$ cat src/rtl/fetch_pkg.sv
// Shared definitions for the instruction-fetch sequencer: state encoding,
// HLT/NOP constants and the opcode field location.
package fetch_pkg;

  typedef logic [15:0] word_t;

  localparam logic [1:0] ST_RUN  = 2'd0;
  localparam logic [1:0] ST_MISS = 2'd1;
  localparam logic [1:0] ST_HALT = 2'd2;

  localparam logic [3:0] HLT_OPCODE = 4'hF;
  localparam word_t      NOP_INSTR  = 16'h0000;

  localparam int OPC_MSB = 15;
  localparam int OPC_LSB = 12;

  function automatic logic [3:0] opcode_of(input word_t w);
    return w[OPC_MSB:OPC_LSB];
  endfunction

endpackage

$ cat src/rtl/fetch_pc_reg.sv
// Architectural program counter: 16-bit register with write enable,
// asynchronously reset to RESET_PC.
module fetch_pc_reg
  import fetch_pkg::*;
#(
  parameter word_t RESET_PC = 16'h0000
) (
  input  logic        clk,
  input  logic        rst,
  input  logic        we,
  input  logic [15:0] d,
  output logic [15:0] q
);

  always_ff @(posedge clk or posedge rst) begin
    if (rst) begin
      q <= RESET_PC;
    end else if (we) begin
      q <= d;
    end
  end

endmodule

$ cat src/rtl/fetch_ctrl.sv
// Instruction-fetch sequencer: owns the PC, drives the imem request and
// decides what is written into IF/ID each cycle.
//
// state   | meaning
// --------+-----------------------------------------------------------
// ST_RUN  | fetching, one word per cycle on a hit
// ST_MISS | waiting on imem; redirects are parked in pend_pc until data
// ST_HALT | HLT fetched; request idle until a redirect or reset
module fetch_ctrl #(
  parameter logic [15:0] RESET_PC   = 16'h0000,
  parameter logic [3:0]  HLT_OPCODE = fetch_pkg::HLT_OPCODE,
  parameter logic [15:0] NOP_INSTR  = fetch_pkg::NOP_INSTR
) (
  input  logic        clk,
  input  logic        rst,
  input  logic        stall,
  input  logic        redirect,
  input  logic [15:0] redirect_pc,
  input  logic        imem_rdy,
  input  logic [15:0] imem_data,
  output logic        imem_req,
  output logic [15:0] imem_addr,
  output logic [15:0] pc_out,
  output logic [15:0] pc_plus_two,
  output logic [15:0] ifid_instr,
  output logic        ifid_we,
  output logic        ifid_flush,
  output logic        halted
);

  import fetch_pkg::*;

  logic [1:0]  state;
  logic [1:0]  state_nxt;
  logic        run_en;
  logic        pend_valid;
  logic [15:0] pend_pc;
  logic        pend_set;
  logic        pend_clr;
  logic        pc_we;
  logic [15:0] pc_nxt;
  logic [15:0] redirect_pc_al;

  fetch_pc_reg #(
    .RESET_PC (RESET_PC)
  ) u_pc (
    .clk (clk),
    .rst (rst),
    .we  (pc_we),
    .d   (pc_nxt),
    .q   (pc_out)
  );

  assign redirect_pc_al = {redirect_pc[15:1], 1'b0};
  assign pc_plus_two    = pc_out + 16'h0002;
  assign imem_addr      = pc_out;
  assign halted         = (state == ST_HALT);

  // run_en holds everything quiet until the first edge after reset release
  always_ff @(posedge clk or posedge rst) begin
    if (rst) begin
      state      <= ST_RUN;
      run_en     <= 1'b0;
      pend_valid <= 1'b0;
      pend_pc    <= RESET_PC;
    end else begin
      run_en <= 1'b1;
      state  <= state_nxt;
      if (pend_clr) begin
        pend_valid <= 1'b0;
      end else if (pend_set) begin
        pend_valid <= 1'b1;
        pend_pc    <= redirect_pc_al;
      end
    end
  end

  always_comb begin
    state_nxt  = state;
    pc_we      = 1'b0;
    pc_nxt     = pc_plus_two;
    pend_set   = 1'b0;
    pend_clr   = 1'b0;
    imem_req   = 1'b0;
    ifid_we    = 1'b0;
    ifid_flush = 1'b0;
    ifid_instr = NOP_INSTR;
    if (run_en) begin
      case (state)
        ST_HALT: begin
          if (redirect) begin
            pc_we      = 1'b1;
            pc_nxt     = redirect_pc_al;
            ifid_flush = 1'b1;
            state_nxt  = ST_RUN;
          end
        end
        default: begin
          imem_req = 1'b1;
          if (redirect && (state != ST_MISS || imem_rdy)) begin
            pc_we      = 1'b1;
            pc_nxt     = redirect_pc_al;
            ifid_we    = 1'b1;
            ifid_flush = 1'b1;
            pend_clr   = 1'b1;
            state_nxt  = ST_RUN;
          end else if (state == ST_MISS && !imem_rdy) begin
            // address must stay stable while imem is busy, so park the target
            pend_set   = redirect;
            ifid_we    = !stall;
            ifid_flush = !stall;
          end else if (state == ST_MISS && pend_valid) begin
            pc_we      = 1'b1;
            pc_nxt     = pend_pc;
            ifid_we    = 1'b1;
            ifid_flush = 1'b1;
            pend_clr   = 1'b1;
            state_nxt  = ST_RUN;
          end else if (stall) begin
            state_nxt = ST_RUN;
          end else if (!imem_rdy) begin
            ifid_we    = 1'b1;
            ifid_flush = 1'b1;
            state_nxt  = ST_MISS;
          end else if (opcode_of(imem_data) == HLT_OPCODE) begin
            ifid_instr = imem_data;
            ifid_we    = 1'b1;
            state_nxt  = ST_HALT;
          end else begin
            ifid_instr = imem_data;
            ifid_we    = 1'b1;
            pc_we      = 1'b1;
            state_nxt  = ST_RUN;
          end
        end
      endcase
    end
  end

endmodule

$ cat config.mk
export PLATFORM = asap7
export DESIGN_NAME = fetch_ctrl
export DESIGN_NICKNAME = d
export VERILOG_FILES = /design/src/rtl/fetch_pkg.sv /design/src/rtl/fetch_pc_reg.sv /design/src/rtl/fetch_ctrl.sv
export SDC_FILE = /design/constraint.sdc
export NUM_CORES = 1
export LEC_CHECK = 0
export BUFFER_PORTS_ARGS = -buffer_cell BUFx2_ASAP7_75t_R
export CAP_MARGIN = 25
export CORE_ASPECT_RATIO = 0.5
export CORE_MARGIN = 0.5
export CORE_UTILIZATION = 51
export CORNER = BC
export CTS_CLUSTER_DIAMETER = 30
export DETAILED_ROUTE_END_ITERATION = 8
export GPL_TIMING_DRIVEN = 0
export PLACE_DENSITY_LB_ADDON = 0.25
export SLEW_MARGIN = 10
export SYNTH_ARGS = -nofsm -noshare
export SYNTH_HDL_FRONTEND = slang
export SYNTH_SLANG_ARGS = --single-unit
$ cat constraint.sdc
# times in ps, capacitances in fF
create_clock -name clk -period 250 [get_ports clk]
set_clock_uncertainty 10 [all_clocks]
set_input_delay 25 -clock clk [delete_from_list [all_inputs] [get_ports clk]]
set_output_delay 25 -clock clk [all_outputs]
set_load 2 [all_outputs]
# Yosys cells after proc, flatten, opt, wreduce, memory -nomap -nowiden
# Index checks and enable logic that the tools add are counted.
[totals] reg_bits=35 output_inout_bits=68 word_cells=78
[classes] addsub=1 eq_ne=6 mux=56 n_bitwise=1 reduce_logical=9
[op_table] operator="$mux 16" count=13
[op_table] operator="$mux 1" count=35
[op_table] operator="$add 16x2->16 const B" count=1
[op_table] operator="$mux 2" count=8
[op_table] operator="$eq 4x4->1 const B" count=1
[op_table] operator="$logic_and 1x1->1" count=3
[op_table] operator="$ne 3x3->1 const B" count=1
[op_table] operator="$reduce_and 3->1" count=1
[op_table] operator="$eq 2x1->1 const B" count=1
[op_table] operator="$eq 2x2->1 const B" count=1
[op_table] operator="$logic_not 1->1" count=2
[op_table] operator="$ne 2x1->1 const B" count=1
[op_table] operator="$ne 2x2->1 const B" count=1
[op_table] operator="$reduce_and 2->1" count=1
[op_table] operator="$reduce_bool 2->1" count=1
[op_table] operator="$logic_or 1x1->1" count=1
[op_table] operator="$not 1->1" count=1

# Logic depth before layout (Yosys ltp)
# Gate-level depths: netlist of the first run.
[logic_depth] word_depth=9 mapped_depth=7 depth_no_buf=5

# Cells and area by module
# Synthesis of the first run repeated with hierarchy kept, for this count alone.
[unflattened] hier_cells=293 hier_area_um2=36.552
[modules_own_cells] mod="fetch_ctrl" instances=1 cells_per_inst=208 area_each_um2=25.588 seq_area_each_um2=7.203
[modules_own_cells] mod="fetch_pc_reg" instances=1 cells_per_inst=85 area_each_um2=10.964 seq_area_each_um2=6.065

# Worst setup path after synthesis of the first run
# No wires, ideal clock.
[synth_path] path_type="register -> register" from="register u_pc.q[1]" to="register u_pc.q[15]" arrival_time_ps=226.3 path_slack_ps=-1.2 stages_incl_launch_ff=7 n_path_buf=1 period_less_slack_ps=251.2 path_cell_list="DFFASRHQNx1 > BUFx6f > OR5x1 > OR4x2 > OR5x1 > XNOR2x2 > OA222x2"
[synth_via] elab_chain_cells=6
[synth_lines] item="start, declared" line_no="fetch_pc_reg.sv:12" rtl="output logic [15:0] q"
[synth_lines] item="start signal, assigned" line_no="fetch_pc_reg.sv:17" rtl="q <= RESET_PC;"
[synth_lines] item="start signal, assigned" line_no="fetch_pc_reg.sv:19" rtl="q <= d;"
[synth_lines] item="$add 16x2->16 (*)" line_no="fetch_ctrl.sv:55" rtl="assign pc_plus_two = pc_out + 16'h0002;"
[synth_lines] item="via pc_plus_two[15]" line_no="fetch_ctrl.sv:24" rtl="output logic [15:0] pc_plus_two,"
[synth_lines] item="$mux 16" line_no="fetch_ctrl.sv:112" rtl="end else if (state == ST_MISS && pend_valid) begin"
[synth_lines] item="$mux 16" line_no="fetch_ctrl.sv:107" rtl="end else if (state == ST_MISS && !imem_rdy) begin"
[synth_lines] item="$mux 16" line_no="fetch_ctrl.sv:100" rtl="if (redirect && (state != ST_MISS || imem_rdy)) begin"
[synth_lines] item="$mux 16" line_no="fetch_ctrl.sv:89" rtl="case (state)"
[synth_lines] item="$mux 16 (*)" line_no="fetch_ctrl.sv:88" rtl="if (run_en) begin"
# The timed path passes the listed nets; every way through them passes the cells marked *.
# A chain may end at the register's enable or synchronous reset.

# Worst setup path in the final report of the first run
[layout_path] from="register u_pc.q[2]" to="output port pc_plus_two[13]"
[layout_via] elab_chain_cells=1
[layout_lines] item="$add 16x2->16" line_no="fetch_ctrl.sv:55"
[layout_lines] item="end, declared" line_no="fetch_ctrl.sv:24"
# No other way between the ends.

==> impl_metrics.tcl, run 1 <==
set metrics [dict create \
    dieArea_um2 89.4 \
    swShare_pct 36.1 \
    min_period_ps 281 \
    track_usage_pct 12.4 \
    fmaxAchievable_ghz 3.56 \
    diodes 0 \
    yosys_warnings 1 \
    gp_congestion 0.578 \
    synth_area_leaders "DFFASRHQNx1, NAND2x1, OA21x2, BUFx2, AND2x2" \
    clkTransAtPathRegs_ps 16 \
    core_area_um2 67.1 \
    die_height_um 6.94 \
    violations "negative setup slack" \
    ys_types 37 \
    critical_path_arrival_ps 246 \
    io_buffers 100 \
    cts_tree "built" \
    area_growth_pct 50.2 \
    worst_ep_required_time_ps 215 \
    holdWs_ps 8.02 \
    grt_max_degree 35 \
    end_kind "primary output" \
    drive_gt1_share_pct 61.4 \
    vias_per_cell 6.64 \
    num_vias 3375 \
    ioPinCount 105 \
    finalHoldViolCount 0 \
    r2r_cells 8 \
    synth_top_area_share_pct 35.8 \
    postRouteAntennaNets 0 \
    die_w_um 12.9 \
    drtIter0Drc 89 \
    ff2ff_setup_slack_ps 6 \
    hp-class "in2async" \
    cpMaxStageDelayCell "DFFASRHQNx1" \
    clk_latency_ps 42 \
    leakage_nw 35.1 \
    wl_um 923 \
    timing.rr.end "u_pc.q[3]" \
    initial_utilization_pct 53.7 \
    critPathMaxFanout 4 \
    synth.avg_cell_area_um2 0.134 \
    grt_pass1_vias 3171 \
    setup_violations 9 \
    cpPeakStageDelay_ps 51 \
    worst_slew_pin_slew_ps 107 \
    place_hpwl_um 645 \
    grt_pass1_wl_um 1420 \
    drv_slew 0 \
    internal_power_w 0.000748 \
    yosys_register_bits 34 \
    p_clk_share_pct 14.3 \
    cts_sinks 34 \
    startpoint_type "register" \
    drtPass1Iterations 4 \
    combPwrFrac_pct 57.1 \
    drc_errors 0 \
    power_switching_w 0.000423 \
    cap_violations 0 \
    status "complete, but fails checks" \
    cts_root_buf "BUFx4" \
    cts_buffers 5 \
    p_seq_share_pct 28.6 \
    final_common_cell "BUFx2" \
    wl_per_cell_um 1.82 \
    rsz0062_at_grt "yes" \
    utilization_pct 80.6 \
    overflow 0 \
    ir_worst_vdd_v 0.00966 \
    synth_area_um2 36.0 \
    cts_buffer_depth 2 \
    power_density_nw_per_um2 21700 \
    reg2reg_from "state[1]" \
    crit_family "simple AND/OR/NAND/NOR gates" \
    ys_seq_area_share_pct 35.8 \
    yosys.area.top_type "DFFASRHQNx1" \
    path_cells "OR5x1 > OR4x2 > OR3x4 > XNOR2x2 > BUFx3" \
    min_period_over_period_pct 112 \
    layout_setup_ws_ps -31.0 \
    mostFrequentLayoutCells "BUFx2, TIEHIx1, DFFASRHQNx1" \
    syn_inst 269 \
    cp_num_buf_inv 1 \
    max_slew_margin_pct 66.7 \
    rows 21 \
    nets 502 \
    htree_levels 2 \
    crit_type "reg2out" \
]
-- synth_stat cells (all sizes together) --
library cell,number
DFFASRHQN,34
BUF,32
NAND2,29
INV,23
AND2,22
OA21,21
AO21,17
OR2,12
XNOR2,11
NOR2,10
OR3,8
OA221,7
AND3,6
OA211,4
OAI21,4
OR4,4
AND4,3
OA222,3
OR5,3
AO31,2
AOI211,2
AO221,1
AO22,1
AO32,1
AOI21,1
AOI221,1
AOI22,1
NAND3,1
OA33,1
OAI22,1
TIEHI,1
TIELO,1
XOR2,1
-- power groups by stage --
| stage | sequential (W) | clock, W | combinational [W] |
|---|---|---|---|
| floorplan | 0.000333 | 0 | 0.000432 |
| global placement | 0.000338 | 0 | 0.000596 |
| detailed placement | 0.000339 | 0 | 0.000605 |
| CTS | 0.000335 | 0.000170 | 0.000653 |
| global route | 0.000339 | 0.000174 | 0.000690 |
| finish | 0.000335 | 0.000167 | 0.000669 |
-- layout make-up --
cell class / count / area, um^2
multi-input combinational: 178 / 20.6
timing repair buffer: 154 / 13.2
clock buffer: 8 / 0.991
sequential: 34 / 12.9
fill: 271 / 13.0
buffer: 31 / 2.43
tap: 42 / 1.22
tie: 38 / 1.66
inverter: 23 / 1.06
-- per-stage QoR --
step                      setup WS, ps  instances  total power (W)  setup TNS [ps]  area [um^2]
after floorplan                  -1.25        305         0.000765           -1.25         37.6
after global placement           -3.55        447         0.000933           -15.8         46.1
after detailed placement         -4.45        447         0.000944           -18.3         46.1
after CTS                        -37.5        500          0.00116            -233         51.3
after global routing             -34.5        508          0.00120            -252         54.0
final                            -31.0        508          0.00117            -177         54.0
-- sequential cells by signal, summed over array words and instances (netlist names) --
register / cells
pend_pc: 15
pend_valid: 1
state: 2
run_en: 1
u_pc.q: 15
-- layer usage --
| metal | vias up | wire (um) | GRT usage [%] |
|---|---|---|---|
| M1 | 1252 | - | - |
| M2 | 1768 | 305 | 26.5 |
| M3 | 293 | 471 | 26.2 |
| M4 | 62 | 112 | 5.00 |
| M5 | 0 | 33 | 3.15 |
| M6 | 0 | 0 | 0 |
| M7 | - | 0 | 0 |
-- worst max path at each step --
stage | depth (start not counted) | to | start | slack [ps]
floorplan | 6 | u_pc.q[15] | u_pc.q[1] | -1
detailed placement | 6 | pc_plus_two[14] | u_pc.q[1] | -4
global route | 5 | pc_plus_two[13] | u_pc.q[2] | -34
CTS | 7 | pc_plus_two[12] | u_pc.q[1] | -37
global placement | 6 | pc_plus_two[14] | u_pc.q[1] | -4
finish | 5 | pc_plus_two[13] | u_pc.q[2] | -31
-- cells by family after synthesis --
logic type | share of synthesized area [%]
compound gates | 24.1
other cells | 0.243
simple gates | 24.9
xor+xnor | 5.35
flops | 35.8
buf+inv | 9.56
-- worst register-to-register path, stage delays in order (launching register included) --
cell and delay, ps:
DFFASRHQNx1 40, BUFx3 18, INVx4 8, BUFx3 13
OR3x1 27, AND3x2 35, OR2x2 19, BUFx2 26
OA222x2 35
-- timing repair --
action	in CTS	in global routing
setup endpoints to repair	27	29
hold buffers	31	2
pin swaps	12	22
gates resized for setup	34	52
gates cloned	1	0
hold endpoints to repair	16	15
setup buffers	13	6
(Power assumes the default switching activity.)
==> run 2: changes to the inputs <==
--- a/config.mk
+++ b/config.mk
@@ -7,3 +7,3 @@
 export LEC_CHECK = 0
-export BUFFER_PORTS_ARGS = -buffer_cell BUFx2_ASAP7_75t_R
+export BUFFER_PORTS_ARGS = -buffer_cell BUFx3_ASAP7_75t_R
 export CAP_MARGIN = 25
--- a/constraint.sdc
+++ b/constraint.sdc
@@ -5,2 +5,2 @@
 set_output_delay 25 -clock clk [all_outputs]
-set_load 2 [all_outputs]
+set_load 5 [all_outputs]
==> run 2 against run 1 <==
Against the previous run:
- the flow still finishes with violations (negative setup slack)
- total power rose by 20%
- critical path depth rose by 1
- wire length rose by 7.3%
- register-to-register slack barely moved
- clock-buffer cell count did not move
- critical endpoint is now pc_plus_two[10]
- via count rose by 2.2%
- global-route usage rose by 0.85 points
- design area rose by 4.6%
==> impl_metrics.tcl, run 2 (same netlist as run 1, synthesis figures left out) <==
set metrics [dict create \
    io_buffers 100 \
    dieArea_um2 89.4 \
    p_seq_share_pct 23.9 \
    initial_utilization_pct 53.7 \
    final_common_cell "BUFx3" \
    violations "negative setup slack" \
    min_period_over_period_pct 113 \
    regArea_um2 12.9 \
    ir_worst_vdd_v 0.0130 \
    final.fill_count 261 \
    core_area_um2 67.1 \
    drc_errors 0 \
    area_growth_pct 57.1 \
    layout_setup_ws_ps -32.6 \
    wl_per_cell_um 1.93 \
    clkTransAtPathRegs_ps 16 \
    path_cells "OR5x1 > BUFx3 > OR3x4 > OR3x1 > XNOR2x2 > BUFx6f" \
    num_vias 3448 \
    cap_violations 0 \
    drive_gt1_share_pct 62.3 \
    overflow 0 \
    vias_per_cell 6.71 \
    p_clk_share_pct 12.1 \
    max_slew_margin_pct 84.9 \
    startpoint_type "register" \
    grt_pass1_wl_um 1530 \
    clk_latency_ps 41 \
    drv_slew 0 \
    leakage_nw 39.1 \
    cts_buffers 5 \
    finalHoldViolCount 0 \
    cpPeakStageDelay_ps 50 \
    swShare_pct 40.8 \
    combPwrFrac_pct 64.0 \
    fmaxAchievable_ghz 3.54 \
    gp_congestion 0.569 \
    final.setup.tns_ps -246 \
    ioPinCount 105 \
    cts_buffer_depth 2 \
    worst_ep_required_time_ps 215 \
    place_hpwl_um 638 \
    drtPass1Iterations 4 \
    diodes 0 \
    internal_power_w 0.000834 \
    cts_root_buf "BUFx4" \
    htree_levels 2 \
    drtIter0Drc 44 \
    wl_m2_um 320 \
    min_period_ps 283 \
    power_switching_w 0.000576 \
    cts_tree "built" \
    preCtsSetupSlack_ps -8.65 \
    nets 508 \
    cts_sinks 34 \
    multiInputGateArea_um2 20.7 \
    critPathMaxFanout 4 \
    end_kind "primary output" \
    grt_max_degree 35 \
    setup_violations 18 \
    power_density_nw_per_um2 24900 \
    die_height_um 6.94 \
    crit_type "reg2out" \
    wl_um 990 \
    critical_path_arrival_ps 248 \
    rows 21 \
    mostFrequentLayoutCells "BUFx3, BUFx2, BUFx6f, TIEHIx1, DFFASRHQNx1" \
    die_w_um 12.9 \
    track_usage_pct 13.3 \
    reg_top3 "pend_pc (15), u_pc.q (15), state (2)" \
    cpMaxStageDelayCell "DFFASRHQNx1" \
    status "complete, but fails checks" \
    grt_pass1_vias 3262 \
    postRouteAntennaNets 0 \
    route.m3.wl_um 509 \
    worst_slew_pin_slew_ps 48.4 \
    hp-class "in2reg" \
    m4_length_um 121 \
    rsz0062_at_grt "yes" \
]
run 2: final timing paths:
check,from,endpoint,slack (ps),depth (start not counted)
setup reg to reg,state[1],u_pc.q[15],5,8
setup / recovery,u_pc.q[2],pc_plus_two[10],-33,6
min in group asynchronous,rst,pend_pc[7],10,5
hold reg to reg,u_pc.q[7],u_pc.q[7],36,1
max in group asynchronous,rst,pend_pc[5],176,6
hold / removal,redirect,state[0],5,4
run 2: layer usage:
layer  share of wire (%)  vias up  GRT usage [%]
M1                     -     1264              -
M2                    32     1812           27.8
M3                    51      310           28.8
M4                    12       60           4.91
M5                   3.8        2           3.25
M6                     0        0              0
M7                     0        -              0
run 2: cell type report:
cell class | instances | share of cell area [%]
inverter | 23 | 1.88
sequential | 34 | 22.8
buffer | 31 | 4.41
timing repair buffer | 160 | 27.4
tap | 42 | 2.17
multi-input combinational | 178 | 36.6
tie | 38 | 2.94
clock buffer | 8 | 1.75
run 2: power groups by stage:
stage | logic (W) | registers, W | clock network, W
2_1_floorplan | 0.000562 | 0.000335 | 0
3_3_place_gp | 0.000782 | 0.000338 | 0
3_5_place_dp | 0.000789 | 0.000340 | 0
4_1_cts | 0.000856 | 0.000336 | 0.000170
5_1_grt | 0.000924 | 0.000340 | 0.000176
6_report | 0.000903 | 0.000337 | 0.000170
run 2: timing repair:
item                       CTS  global route
gates resized for setup     71            20
gates cloned                 2             0
setup endpoints to repair   28            27
hold buffers                32             3
hold endpoints to repair    16             5
pin swaps                   28            13
setup buffers               13             8
run 2: critical path: cells and delay by family, from the launching register on:
family | cells | cell delay (ps)
xor gates and xnor gates | 1 | 25
DFF | 1 | 50
and+or+nand+nor | 3 | 97
buffers and inverters | 2 | 32
run 2: stage by stage:
step           instances  power [W]  utilization, %  cell area, um^2  hold slack (ps)
2_1_floorplan        305   0.000897               -             37.6             19.9
3_3_place_gp         447    0.00112            70.9             47.5             31.3
3_5_place_dp         447    0.00113            70.9             47.5             31.5
4_1_cts              502    0.00136            81.6             54.7             7.30
5_1_grt              514    0.00144            84.3             56.5             5.23
6_report             514    0.00141            84.3             56.5             4.93
==> run 3: changes to the inputs <==
--- a/constraint.sdc
+++ b/constraint.sdc
@@ -5,2 +5,2 @@
 set_output_delay 25 -clock clk [all_outputs]
-set_load 5 [all_outputs]
+set_load 1 [all_outputs]
==> run 3 against run 2 <==
Against the previous run:
- the flow still finishes with violations (negative setup slack)
- die area stayed put
- first-iteration DRC count grew 48%
- worst setup slack better by 7.3 ps
- register-to-register slack about the same
- non-clock buffer count is 1 higher
- critical path type unchanged
- largest power group unchanged
==> impl_metrics.tcl, run 3 (same netlist as run 1, synthesis figures left out) <==
set metrics [dict create \
    drv_slew 0 \
    grt_pass1_vias 3185 \
    setup_violations 8 \
    cpPeakStageDelay_ps 48 \
    path_cells "OR5x1 > BUFx3 > OR3x4 > OR3x1 > XNOR2x2 > BUFx3" \
    drtPass1Iterations 4 \
    clk_latency_ps 41 \
    crit_top_cell "BUFx3" \
    cap_violations 0 \
    stdcell_count 515 \
    max_slew_margin_pct 66.1 \
    ir_worst_vdd_v 0.00941 \
    ioPinCount 105 \
    mostFrequentLayoutCells "BUFx3, BUFx2, TIEHIx1" \
    overflow 0 \
    drive_gt1_share_pct 62.2 \
    final_common_cell "BUFx3" \
    drc_errors 0 \
    grt_pass1_wl_um 1400 \
    min_period_over_period_pct 110 \
    grt_max_degree 35 \
    r2r_cells 7 \
    initial_utilization_pct 53.7 \
    end_kind "primary output" \
    cp_num_buf_inv 2 \
    cpMaxStageDelayCell "DFFASRHQNx1" \
    crit_family "simple AND/OR/NAND/NOR gates" \
    gp_congestion 0.563 \
    htree_levels 2 \
    place_inst 447 \
    worst_ep_required_time_ps 215 \
    die_w_um 12.9 \
    critPathMaxFanout 3 \
    status "complete, but fails checks" \
    crit_type "reg2out" \
    io_buffers 100 \
    fmaxAchievable_ghz 3.63 \
    violations "negative setup slack" \
    finalHoldViolCount 0 \
    cts_root_buf "BUFx4" \
    power_density_nw_per_um2 22000 \
    cts_sinks 34 \
    drtIter0Drc 65 \
    timing.rr.end "u_pc.q[3]" \
    cts_tree "built" \
    critical_path_arrival_ps 240 \
    rows 21 \
    dieArea_um2 89.4 \
    hp-class "in2async" \
    ff2ff_setup_slack_ps 6 \
    min_period_ps 275 \
    nets 509 \
    area_growth_pct 50.1 \
    reg_top3 "pend_pc (15), u_pc.q (15), state (2)" \
    wl_per_cell_um 1.82 \
    final.fill_count 303 \
    die_height_um 6.94 \
    clkTransAtPathRegs_ps 16 \
    diodes 0 \
    reg2reg_from "state[0]" \
    postRouteAntennaNets 0 \
    num_vias 3457 \
    cts_buffer_depth 2 \
    core_area_um2 67.1 \
    cts_buffers 5 \
    startpoint_type "register" \
    vias_per_cell 6.71 \
    track_usage_pct 12.1 \
    leakage_nw 34.9 \
    utilization_pct 80.6 \
    worst_slew_pin_slew_ps 108 \
    wl_um 937 \
    place_hpwl_um 637 \
    layout_setup_ws_ps -25.3 \
    rsz0062_at_grt "yes" \
]
[run 3: through the flow]
step | instance area (um^2) | hold slack (ps) | setup WS [ps] | TNS, ps | total power [W]
2_1_floorplan | 37.6 | 19.9 | 5.84 | 0 | 0.000721
3_3_place_gp | 47.5 | 31.3 | -3.64 | -10.2 | 0.000941
4_1_cts | 52.2 | 0.00328 | -36.4 | -217 | 0.00115
5_1_grt | 54.0 | 8.01 | -28.9 | -171 | 0.00121
3_5_place_dp | 47.5 | 31.5 | -4.36 | -13.1 | 0.000950
6_report | 54.0 | 6.98 | -25.3 | -139 | 0.00119
[run 3: cell type report]
cell class              instances  area, um^2  area share [%]
inverters                      23        1.06            1.97
well taps                      42        1.22            2.27
clock buffers                   8       0.991            1.84
tie cells                      38        1.66            3.08
flip-flops and latches         34        12.9            23.9
plain buffers                  31        2.43            4.51
repair buffers                161        14.0            25.9
multi-input cells             178        19.8            36.6
[run 3: layer usage]
metal	wire, um	share of wire [%]	track usage [%]	up-vias
M3	472	50	26.2	372
M6	0	0	0	0
M7	0	0	0	-
M5	30	3.2	2.96	0
M2	292	31	25.1	1763
M1	-	-	-	1266
M4	142	15	4.73	56
[run 3: worst register-to-register path, stage by stage (launching register included)]
cell	delay (ps)
DFFASRHQNx1	47
BUFx6f	17
BUFx3	14
OR3x1	26
AND3x2	36
OR2x2	20
BUFx2	27
OA222x2	34
[run 3: power breakdown]
part / total (W) / switching (W) / leakage, nW / internal [W]
clock: 0.000166 / 0.0000688 / 0.805 / 0.0000976
sequential: 0.000337 / 0.0000614 / 4.15 / 0.000275
combinational: 0.000683 / 0.000259 / 30.0 / 0.000423
total: 0.00119 / 0.000390 / 34.9 / 0.000796
[run 3: worst max path at each step]
stage                 endpoint       from  depth (start not counted)  slack (ps)
6_report       pc_plus_two[10]  u_pc.q[2]                          6         -25
5_1_grt        pc_plus_two[10]  u_pc.q[3]                          6         -29
4_1_cts        pc_plus_two[13]  u_pc.q[1]                          6         -36
3_5_place_dp        u_pc.q[15]   state[1]                          7          -4
3_3_place_gp        u_pc.q[15]   state[1]                          7          -4
2_1_floorplan       u_pc.q[15]  u_pc.q[1]                          6           6
[run 3: what timing repair did]
action	4_1_cts	5_1_grt
endpoints found under the hold margin	17	16
pin swaps	10	15
endpoints found under the setup margin	27	29
resized for setup	12	6
hold buffers	31	2
setup buffers	12	16
